`config.mk`:
```
export PLATFORM = asap7
export DESIGN_NAME = fifo_buffer
export DESIGN_NICKNAME = d
export VERILOG_FILES = /design/src/rtl/fifo_buffer.sv
export SDC_FILE = /design/constraint.sdc
export NUM_CORES = 1
export LEC_CHECK = 0
export BUFFER_PORTS_ARGS = -buffer_cell BUFx2_ASAP7_75t_R
export CORE_MARGIN = 2
export CORE_UTILIZATION = 45
export CORNER = TC
export DETAILED_ROUTE_END_ITERATION = 10
export GPL_TIMING_DRIVEN = 0
export PLACE_DENSITY = 0.62
export SYNTH_ARGS = -nofsm -noshare
export SYNTH_HDL_FRONTEND = slang
export SYNTH_SLANG_ARGS = --single-unit
```
`constraint.sdc`:
```
# times in ps, capacitances in fF
create_clock -name clk -period 730 [get_ports clk]
set_input_delay 146 -clock clk [delete_from_list [all_inputs] [get_ports clk]]
set_output_delay 146 -clock clk [all_outputs]
set_load 5 [all_outputs]
```
`src/rtl/fifo_buffer.sv`:
```
// Synchronous FIFO with circular storage, occupancy count,
// level flags and sticky overflow/underflow error flags.
module fifo_buffer #(
    parameter int WIDTH  = 8,
    parameter int DEPTH  = 8,
    parameter int ADDR_W = 3
) (
    input  logic              clk,
    input  logic              rst,
    input  logic              wn,
    input  logic              rn,
    input  logic [WIDTH-1:0]  in,
    output logic [WIDTH-1:0]  out,
    output logic              full,
    output logic              empty,
    output logic [ADDR_W:0]   count,
    output logic              overflow,
    output logic              underflow
);

    localparam logic [ADDR_W-1:0] LAST = ADDR_W'(DEPTH - 1);
    localparam logic [ADDR_W:0]   CMAX = (ADDR_W + 1)'(DEPTH);

    logic [WIDTH-1:0]  mem [DEPTH];
    logic [ADDR_W-1:0] wr_ptr;
    logic [ADDR_W-1:0] rd_ptr;
    logic              do_wr;
    logic              do_rd;

    assign full  = (count == CMAX);
    assign empty = (count == '0);

    // A read while full frees the slot the same-cycle write lands in
    assign do_wr = wn && (!full || rn);
    assign do_rd = rn && !empty;

    always_ff @(posedge clk) begin
        if (rst) begin
            wr_ptr    <= '0;
            rd_ptr    <= '0;
            count     <= '0;
            out       <= '0;
            overflow  <= 1'b0;
            underflow <= 1'b0;
        end else begin
            if (do_wr) begin
                wr_ptr <= (wr_ptr == LAST) ? '0 : wr_ptr + 1'b1;
            end
            if (do_rd) begin
                out    <= mem[rd_ptr];
                rd_ptr <= (rd_ptr == LAST) ? '0 : rd_ptr + 1'b1;
            end
            if (do_wr && !do_rd) begin
                count <= count + 1'b1;
            end else if (do_rd && !do_wr) begin
                count <= count - 1'b1;
            end
            if (wn && full && !rn) begin
                overflow <= 1'b1;
            end
            if (rn && empty) begin
                underflow <= 1'b1;
            end
        end
    end

    always_ff @(posedge clk) begin
        if (!rst && do_wr) begin
            mem[wr_ptr] <= in;
        end
    end

endmodule

```
After elaboration in Yosys (flattened, before gate mapping)
Memories as Yosys holds them, arrays and structs flattened. A register that Yosys moved wholly into a read port is not among the register bits.
Index checks and enable logic that the tools add are counted.
- register bits after elaboration: 12
- RAM bits: 64
- bits of input ports: 12
- output and inout bits: 16
- logic and storage cells: 36
- memories kept: 1
- memory list (memory ; depth ; bits a word ; rd ports ; clocked after memory_dff ; wr ports ; RTL line ; text):
    mem ; 8 ; 8 ; 1 ; 1 ; 1 ; 24 ; logic [WIDTH-1:0] mem [DEPTH];
- add/subtract/negate cells: 4
- equality and inequality tests: 3
- muxes and demuxes: 6
- reductions and logical operators: 17
- operators by type and width (cell ; count):
    logical AND 1 bit ; 8
    2-to-1 mux 4 bit ; 2
    adder 3 x 1 -> 3 bit, second input constant ; 2
    == test 3 bit, second input constant ; 2
    logical NOT 1 bit ; 6
    2-to-1 mux 3 bit ; 2
    adder 4 x 1 -> 4 bit, second input constant ; 1
    == test 4 bit, second input constant ; 1
    logical NOT 4 bit ; 1
    subtractor 4 x 1 -> 4 bit, second input constant ; 1
    2-to-1 mux 1 bit ; 2
    nonzero test 2 bit ; 1
    logical OR 1 bit ; 1

Longest topological paths before layout
Gate-level depths: netlist of the first run.
- depth after elaboration: 8
- mapped depth: 8

Worst setup path after synthesis of the first run
OpenSTA, ideal clock, no wires.
- path type: input to register
- from: in wn
- to: reg count[2]
- library setup time: 20.9 ps
- arrival time: 354.9 ps
- required time: 709.1 ps
- path slack: 354.2 ps
- stages: 8
- buffers on the path: 1
- cell sequence: BUFx3 -> AND5x1 -> AO31x2 -> INVx1 -> FAx1 -> NOR2x1 -> AO221x1 -> OAI21x1
- longest elaborated chain between the ends: 4
- ends and longest elaborated chain (what ; RTL line ; text):
    start: declaration ; 10 ; input logic wn,
    logical AND 1 bit (*) ; 34 ; assign do_wr = wn && (!full || rn);
    logical NOT 1 bit ; 55 ; end else if (do_rd && !do_wr) begin
    logical AND 1 bit ; 55 ;
    nonzero test 2 bit (no source line) ; n/a ;
    end signal: assignment ; 54 ; count <= count + 1'b1;
    end signal: assignment ; 56 ; count <= count - 1'b1;
    end: declaration ; 16 ; output logic [ADDR_W:0] count,
Every way passes the cells marked *; elsewhere a longest branch is shown, timed or not.
A chain may end at the register's enable or synchronous reset.

Worst setup path after layout of the first run
- from: reg count[2]
- to: out full
- longest elaborated chain between the ends: 1
- ends and longest elaborated chain (what ; RTL line ; text):
    == test 4 bit ; 30 ; assign full = (count == CMAX);
    end: declaration ; 14 ; output logic full,
No other way between the ends.

==> impl_metrics.sql, run 1 <==
INSERT INTO impl_metrics (metric_group, metric, value, unit) VALUES
('status', 'outcome', 'completed', ''),
('die', 'pin_count', '28', ''),
('layout', 'final_layout_size_suffix_gt1_share', '35.83', '%'),
('sta', 'min_period_over_period', '52.95', '%'),
('sta', 'tightestPinTransition', '77.96', 'ps'),
('sta', 'max_freq', '2587', 'MHz'),
('synthesis', 'netlist.top_cell.by_area', 'DFFHQNx1_ASAP7_75t_R', ''),
('die', 'core_region_area', '131.0', 'um2'),
('sta', 'relSlewSlack', '75.64', '%'),
('clock_network', 'clk_root_buffer_cell', 'BUFx4_ASAP7_75t_R', ''),
('critical_path', 'reg2reg_depth', '7', ''),
('job', 'cap_violations', '0', ''),
('critical_path', 'timing.critical_path.arrival', '241', 'ps'),
('clock_network', 'reg_clk_slew_reported_paths', '23', 'ps'),
('place', 'port_buffers', '26', ''),
('sta', 'rsz_0062_raised_after_global_routing', 'false', ''),
('clock_network', 'cts_setup_buffers', '0', ''),
('synthesis', 'synth.top_cells.by_area', 'DFFHQNx1_ASAP7_75t_R, AND3x1_ASAP7_75t_R, AO21x2_ASAP7_75t_R, OA211x2_ASAP7_75t_R, INVx1_ASAP7_75t_R', ''),
('synthesis', 'synth.yosys.warnings', '1', ''),
('synthesis', 'yosysUniqueCellTypes', '33', ''),
('detailed_routing', 'wl_m2', '548', 'um'),
('sta', 'setup_total_negative_slack', '0', 'ps'),
('power', 'sw_frac_of_total', '35.10', '%'),
('power', 'power.sequential.fraction', '39.9', '%'),
('clock_network', 'cts_hold_buffers', '0', ''),
('grt', 'largest_net_degree_at_the_start_of_global_routing', '14', ''),
('detailed_routing', 'drtIter0Drc', '93', ''),
('detailed_routing', 'route.detailed.vias_per_inst', '6.900', ''),
('detailed_routing', 'via_count', '4257', ''),
('grt', 'grt_busiest_layer', 'M2', ''),
('clock_network', 'h_tree_level_count', '3', ''),
('clock_network', 'clock_buffers_created_by_tritoncts', '9', ''),
('synthesis', 'synth_top_area_share', '40.30', '%'),
('detailed_routing', 'wl_per_cell', '2.131', 'um'),
('critical_path', 'critPathRequiredTime', '584', 'ps'),
('power', 'cell_internal_pwr', '333.0', 'uW'),
('power', 'share_comb_of_total_power', '41.8', '%'),
('detailed_routing', 'm4RoutedLength', '116', 'um'),
('synthesis', 'mappedNetlistArea', '60.78', 'um2'),
('critical_path', 'worstSetupPathType', 'reg2out', ''),
('die', 'floorplan.initialDensity', '46.38', '%'),
('hold_path', 'timing.hold.worst_path_depth', '1', ''),
('synthesis', 'post_synth.cell_area_avg', '0.1238', 'um2'),
('hold_path', 'min-delay-path-class', 'reg2reg', ''),
('clock_network', 'post_cts.resized_instances', '0', ''),
('synthesis', 'synthesis.instances', '491', ''),
('die', 'die_area', '244.0', 'um2'),
('power', 'total_leakage_power', '63.50', 'nW'),
('power', 'peak_ir_drop_on_the_vdd_network', '1911', 'uV'),
('sta', 'finalClockSkew', '4.287', 'ps'),
('critical_path', 'timing.critical_path.from_type', 'flip-flop', ''),
('layout', 'finalNetCount', '541', ''),
('place', 'routabilityCongestion', '0.5725', ''),
('grt', 'grt_pass1_vias', '3806', ''),
('synthesis', 'ys_seq_area_share', '40.30', '%'),
('grt', 'grtUsageTotal', '6.614', '%'),
('critical_path', 'cp-end-kind', 'primary output', ''),
('place', 'detailed_place_hpwl', '931.4', 'um'),
('detailed_routing', 'dr_pass1_iterations', '4', ''),
('sta', 'slew_violations', '0', ''),
('clock_network', 'clock_tree.buffer_depth', '2', ''),
('power', 'share_clk_of_total_power', '18.3', '%'),
('sta', 'layout_min_cycle_time', '386.5', 'ps'),
('grt', 'grt_first_pass_wirelength', '2027', 'um'),
('synthesis', 'flop_and_latch_count_out_of_synthesis', '84', ''),
('sta', 'final-setup-viol-count', '0', ''),
('grt', 'global_route.overflow_total', '0', ''),
('die', 'overall_die_width', '15.62', 'um'),
('critical_path', 'r2r_slack', '436', 'ps'),
('layout', 'area_growth_from_synthesis_to_layout', '10.34', '%'),
('sta', 'timing_hold_violations_final', '0', '');
==> routing by layer <==
layer	vias to the layer above	part of all wire (%)
M7	-	0
M6	0	0
M5	0	2.3
M4	29	8.8
M3	228	47
M2	2291	42
M1	1709	-
==> worst max-delay path, cell delays in order (launching register included) <==
cell and delay, ps:
DFFHQNx1_ASAP7_75t_R 80, NAND3x2_ASAP7_75t_R 48, NOR2x1_ASAP7_75t_R 16, BUFx2_ASAP7_75t_R 29
==> final timing paths <==
kind             from  endpoint
min reg2reg  overflow  overflow
max reg2reg  count[2]  count[2]
max          count[2]      full
min          overflow  overflow
==> synthesized netlist by cell type <==
master and n:
AND2x2_ASAP7_75t_R 7, AND3x1_ASAP7_75t_R 70, AND4x1_ASAP7_75t_R 1, AND5x1_ASAP7_75t_R 1, AO21x1_ASAP7_75t_R 8, AO21x2_ASAP7_75t_R 59, AO221x1_ASAP7_75t_R 1, AO31x2_ASAP7_75t_R 1
AO32x1_ASAP7_75t_R 8, AOI21x1_ASAP7_75t_R 2, AOI22x1_ASAP7_75t_R 1, BUFx12f_ASAP7_75t_R 4, BUFx2_ASAP7_75t_R 17, BUFx3_ASAP7_75t_R 4, BUFx6f_ASAP7_75t_R 7, DFFHQNx1_ASAP7_75t_R 84
FAx1_ASAP7_75t_R 1, INVx1_ASAP7_75t_R 87, NAND2x1_ASAP7_75t_R 40, NAND2x2_ASAP7_75t_R 2, NAND3x2_ASAP7_75t_R 1, NOR2x1_ASAP7_75t_R 11, NOR2x2_ASAP7_75t_R 1, OA211x2_ASAP7_75t_R 36
OA21x2_ASAP7_75t_R 3, OAI21x1_ASAP7_75t_R 4, OR2x2_ASAP7_75t_R 3, OR2x6_ASAP7_75t_R 1, OR3x1_ASAP7_75t_R 18, OR4x1_ASAP7_75t_R 3, OR5x1_ASAP7_75t_R 1, XNOR2x1_ASAP7_75t_R 1
XNOR2x2_ASAP7_75t_R 3
==> power groups by stage <==
stage / combinational (mW) / sequential (mW) / clock [mW]
2_1_floorplan: 0.180 / 0.208 / 0
3_3_place_gp: 0.213 / 0.211 / 0
3_5_place_dp: 0.214 / 0.211 / 0
4_1_cts: 0.215 / 0.205 / 0.0951
5_1_grt: 0.224 / 0.206 / 0.0997
6_report: 0.215 / 0.205 / 0.0939
==> stage by stage <==
| stage | std cells | setup slack [ps] | total power [mW] | hold slack (ps) | area [um2] |
|---|---|---|---|---|---|
| 6_report | 617 | 343.5 | 0.5132 | 54.60 | 67.07 |
| 5_1_grt | 617 | 332.6 | 0.5305 | 55.58 | 67.07 |
| 4_1_cts | 617 | 340.7 | 0.5149 | 54.63 | 67.07 |
| 3_5_place_dp | 601 | 346.3 | 0.4254 | 54.45 | 65.13 |
| 3_3_place_gp | 601 | 348.1 | 0.4240 | 53.49 | 65.13 |
| 2_1_floorplan | 491 | 354.2 | 0.3884 | 51.93 | 60.78 |
==> flip-flops by register name, summed over array words and instances (netlist names) <==
signal     count
wr_ptr         3
rd_ptr         3
overflow       1
count          4
out            8
mem           64
underflow      1
==> cells in the final DEF, fill, tap and decap left out, types with 2 or more instances in the layout <==
cell type,Yosys,routed
OAI21x1_ASAP7_75t_R,4,4
AO21x2_ASAP7_75t_R,59,59
BUFx2_ASAP7_75t_R,17,44
AND2x2_ASAP7_75t_R,7,7
XNOR2x2_ASAP7_75t_R,3,3
OR2x2_ASAP7_75t_R,3,3
NAND2x1_ASAP7_75t_R,40,40
BUFx12f_ASAP7_75t_R,4,4
INVx1_ASAP7_75t_R,87,87
DFFHQNx1_ASAP7_75t_R,84,84
BUFx6f_ASAP7_75t_R,7,7
AND3x1_ASAP7_75t_R,70,70
BUFx10_ASAP7_75t_R,0,3
NOR2x1_ASAP7_75t_R,11,11
BUFx4f_ASAP7_75t_R,0,2
OA211x2_ASAP7_75t_R,36,36
NAND2x2_ASAP7_75t_R,2,2
BUFx4_ASAP7_75t_R,0,9
AOI21x1_ASAP7_75t_R,2,2
AO32x1_ASAP7_75t_R,8,8
OR4x1_ASAP7_75t_R,3,3
OR3x1_ASAP7_75t_R,18,18
OA21x2_ASAP7_75t_R,3,3
BUFx3_ASAP7_75t_R,4,4
AO21x1_ASAP7_75t_R,8,8
==> area by class of cell <==
type / instances / area (um2)
fillers: 721 / 63.98
multi-input cells: 288 / 28.82
flip-flops and latches: 84 / 24.49
inverters: 87 / 3.805
plain buffers: 32 / 3.660
well taps: 84 / 2.449
repair buffers: 26 / 1.895
clock buffers: 15 / 1.837
clock inverters: 1 / 0.1021
==> logic make-up (layout without fill, tap and decap cells) <==
logic type,count (synthesis),in the layout,synth area share [%]
simple gates,160,160,23.99
xor+xnor,4,4,1.079
fa+ha+maj,1,1,0.3358
flops,84,84,40.30
compound gates,123,123,22.02
buf+inv,119,161,12.28
Power figures use the tool's default switching activity.
==> run 2, diff against run 1 <==
--- a/config.mk
+++ b/config.mk
@@ -5,6 +5,7 @@
 export SDC_FILE = /design/constraint.sdc
 export NUM_CORES = 1
 export LEC_CHECK = 0
+export ABC_AREA = 1
 export BUFFER_PORTS_ARGS = -buffer_cell BUFx2_ASAP7_75t_R
 export CORE_MARGIN = 2
 export CORE_UTILIZATION = 45
==> constraint.sdc (replaced) <==
# times in ps, capacitances in fF
create_clock -name clk -period 380 [get_ports clk]
set_input_delay 76 -clock clk [delete_from_list [all_inputs] [get_ports clk]]
set_output_delay 76 -clock clk [all_outputs]
set_load 5 [all_outputs]
==> impl_metrics.sql, run 2 <==
INSERT INTO impl_metrics (metric_group, metric, value, unit) VALUES
('clock_network', 'clkLatencyLatePin', '66', 'ps'),
('grt', 'grtUsageTotal', '6.603', '%'),
('layout', 'largest_register', 'mem', ''),
('synthesis', 'synthesis.instances', '533', ''),
('power', 'total_leakage_power', '59.04', 'nW'),
('synthesis', 'yosysUniqueCellTypes', '24', ''),
('power', 'power.sequential.fraction', '40.3', '%'),
('die', 'floorplan.initialDensity', '46.11', '%'),
('sta', 'setup_total_negative_slack', '0', 'ps'),
('synthesis', 'post_synth.cell_area_avg', '0.1238', 'um2'),
('synthesis', 'synth_top_area_share', '37.14', '%'),
('sta', 'max_freq', '2975', 'MHz'),
('sta', 'min_period_over_period', '88.44', '%'),
('sta', 'tightestPinTransition', '109.5', 'ps'),
('synthesis', 'netlist.top_cell.by_area', 'DFFHQNx1_ASAP7_75t_R', ''),
('hold_path', 'min-delay-path-class', 'in2reg', ''),
('grt', 'global_route.overflow_total', '0', ''),
('layout', 'postLayoutCellArea', '72.00', 'um2'),
('die', 'placementRows', '44', ''),
('sta', 'final.setup.worst_slack', '43.92', 'ps'),
('sta', 'finalClockSkew', '5.198', 'ps'),
('critical_path', 'first_element_of_the_critical_path', 'count[2]', ''),
('detailed_routing', 'wl_per_cell', '2.142', 'um'),
('layout', 'postLayoutCoreUtil', '50.33', '%'),
('die', 'overall_die_width', '16.11', 'um'),
('critical_path', 'regToRegStartpoint', 'count[2]', ''),
('layout', 'final.fill_count', '748', ''),
('layout', 'most-common-layout-cells', 'AO21x1_ASAP7_75t_R, DFFHQNx1_ASAP7_75t_R, NAND2x1_ASAP7_75t_R, NOR2x1_ASAP7_75t_R, BUFx2_ASAP7_75t_R', ''),
('clock_network', 'clock_buffers_created_by_tritoncts', '9', ''),
('power', 'finalPower', '1.053', 'mW'),
('critical_path', 'timing.critical_path.from_type', 'flip-flop', ''),
('detailed_routing', 'drtIter0Drc', '75', ''),
('layout', 'finalNetCount', '575', ''),
('grt', 'grt_first_pass_wirelength', '2171', 'um'),
('critical_path', 'timing.critical_path.arrival', '390', 'ps'),
('critical_path', 'path_max_fanout', '10', ''),
('clock_network', 'clk_root_buffer_cell', 'BUFx4_ASAP7_75t_R', ''),
('detailed_routing', 'ant_nets', '0', ''),
('synthesis', 'synth.top_cells.by_area', 'DFFHQNx1_ASAP7_75t_R, AO21x1_ASAP7_75t_R, NAND2x1_ASAP7_75t_R, NOR2x1_ASAP7_75t_R, OAI21x1_ASAP7_75t_R', ''),
('place', 'dpl_cell_area', '69.84', 'um2'),
('power', 'share_comb_of_total_power', '41.0', '%'),
('die', 'pin_count', '28', ''),
('critical_path', 'critPathRequiredTime', '434', 'ps'),
('synthesis', 'yosys-top-cells-count', 'AO21x1_ASAP7_75t_R, DFFHQNx1_ASAP7_75t_R, NAND2x1_ASAP7_75t_R', ''),
('critical_path', 'crit_chain', 'INVx4, NOR2x1, NAND2x1, OAI21x1, NOR2x1, INVx3, BUFx3, OR3x1, NAND2x1', ''),
('critical_path', 'maximum_cell_stage_delay_along_the_critical_path', '77', 'ps'),
('place', 'port_buffers', '18', ''),
('critical_path', 'cp-end-kind', 'flip-flop', ''),
('synthesis', 'ys_seq_area_share', '37.14', '%'),
('hold_path', 'min-delay-start', 'in[7]', ''),
('status', 'outcome', 'completed', ''),
('power', 'peak_ir_drop_on_the_vdd_network', '3282', 'uV'),
('job', 'cap_violations', '0', ''),
('sta', 'relSlewSlack', '65.80', '%'),
('layout', 'antenna_cells_inserted', '0', ''),
('detailed_routing', 'via_count', '4404', ''),
('layout', 'largest_reg_flops', '64', ''),
('layout', 'final_layout_size_suffix_gt1_share', '15.37', '%'),
('clock_network', 'cts_tree', 'done', ''),
('synthesis', 'asyncSetResetFlopFracSynth', '0', '%'),
('place', 'detailed_place_hpwl', '1078', 'um'),
('critical_path', 'worstSetupPathType', 'reg2reg', ''),
('layout', 'biggest_regs', 'mem: 64 flops, out: 8 flops, count: 4 flops', ''),
('detailed_routing', 'routed_wirelength', '1401', 'um'),
('clock_network', 'clock_tree.buffer_depth', '2', ''),
('clock_network', 'h_tree_level_count', '3', ''),
('grt', 'largest_net_degree_at_the_start_of_global_routing', '14', ''),
('sta', 'final-setup-viol-count', '0', ''),
('detailed_routing', 'drc_errors', '0', ''),
('layout', 'area_growth_from_synthesis_to_layout', '9.151', '%'),
('synthesis', 'flop_and_latch_count_out_of_synthesis', '84', ''),
('clock_network', 'clock-sinks', '84', ''),
('place', 'routabilityCongestion', '0.5894', ''),
('die', 'dieHeight', '16.11', 'um'),
('power', 'sw_frac_of_total', '37.03', '%'),
('power', 'powerDensity', '14620', 'nW/um2'),
('synthesis', 'ys_dominant_reg_cell', 'DFFHQNx1_ASAP7_75t_R', ''),
('sta', 'layout_min_cycle_time', '336.1', 'ps'),
('place', 'placement.setup.worst_slack', '40.62', 'ps'),
('grt', 'grt_pass1_vias', '4052', ''),
('synthesis', 'mappedNetlistArea', '65.96', 'um2'),
('synthesis', 'syn_nets', '546', ''),
('critical_path', 'critical-path-slowest-cell', 'DFFHQNx1_ASAP7_75t_R', ''),
('clock_network', 'post_cts.resized_instances', '0', ''),
('power', 'cell_internal_pwr', '662.9', 'uW'),
('power', 'share_clk_of_total_power', '18.8', '%'),
('die', 'core_region_area', '143.1', 'um2'),
('detailed_routing', 'dr_pass1_iterations', '3', ''),
('clock_network', 'cts_setup_buffers', '0', ''),
('synthesis', 'synth.yosys.warnings', '1', ''),
('sta', 'slew_violations', '0', ''),
('sta', 'rsz_0062_raised_after_global_routing', 'false', ''),
('die', 'die_area', '259.4', 'um2'),
('sta', 'timing_hold_violations_final', '0', ''),
('clock_network', 'reg_clk_slew_reported_paths', '25', 'ps'),
('detailed_routing', 'route.detailed.vias_per_inst', '6.734', ''),
('power', 'p_switching', '389.8', 'uW'),
('clock_network', 'cts_hold_buffers', '0', '');
-- run 2: cell types whose count changed after synthesis, sizes merged, moves of 17 or more --
cell | previous run | this run
AND3 | 70 | 13
AO21 | 67 | 84
AOI21 | 2 | 36
INV | 87 | 47
NAND2 | 42 | 71
NAND3 | 1 | 24
NOR2 | 12 | 53
OA211 | 36 | 0
OAI21 | 4 | 39
-- run 2: layout make-up --
cell class	count	area [um2]	area share, %
Multi-Input combinational cell	362	36.30	50.43
Sequential cell	84	24.49	34.02
Buffer	40	3.033	4.212
Tap cell	88	2.566	3.564
Inverter	47	2.129	2.957
Clock buffer	14	2.085	2.896
Timing Repair Buffer	18	1.312	1.823
Clock inverter	1	0.07290	0.1013
-- run 2: cell families after synthesis --
kind of cell             count (synthesis)  synth area share [%]
adder cells (fa/ha/maj)                  1                0.3095
flip-flops                              84                 37.14
XOR/XNOR                                 2                0.4863
AO/OA/AOI/OAI                          162                 25.02
buffers and inverters                   87                 7.825
AND/OR/NAND/NOR                        197                 29.22
-- run 2: through the flow --
stage	hold WS (ps)	std cells
floorplan	51.11	533
global placement	52.39	639
detailed placement	52.67	639
CTS	43.88	654
global route	43.73	654
finish	46.50	654
-- run 2: layer usage --
metal	wire, um	share of wire (%)	global-route usage [%]	up-vias
M6	0	0	0	0
M5	32	2.3	2.054	0
M4	96	6.9	1.392	24
M3	662	47	12.46	195
M7	0	0	0	-
M1	-	-	-	1800
M2	610	44	16.17	2385
-- run 2: path summary, 6_finish.rpt --
| path | cells after the start | end | slack (ps) |
|---|---|---|---|
| worst max register to register | 9 | mem[6][0] | 44 |
| worst max-delay path | 9 | mem[6][0] | 44 |
| worst min register to register | 1 | mem[7][0] | 53 |
| worst min-delay path | 3 | mem[7][7] | 46 |
-- run 2: power groups by stage --
stage	logic, mW	clock network [mW]	registers (mW)
2_1_floorplan	0.371	0	0.430
3_3_place_gp	0.428	0	0.436
3_5_place_dp	0.432	0	0.436
4_1_cts	0.433	0.199	0.425
5_1_grt	0.453	0.207	0.429
6_report	0.431	0.197	0.424
-- run 2: worst max-delay path: cells and delay by family (launching register included) --
kind	cells	cell delay, ps
AOI/OAI and AO/OA	1	37
buffers and inverters	3	75
DFF	1	77
and+or+nand+nor	5	131
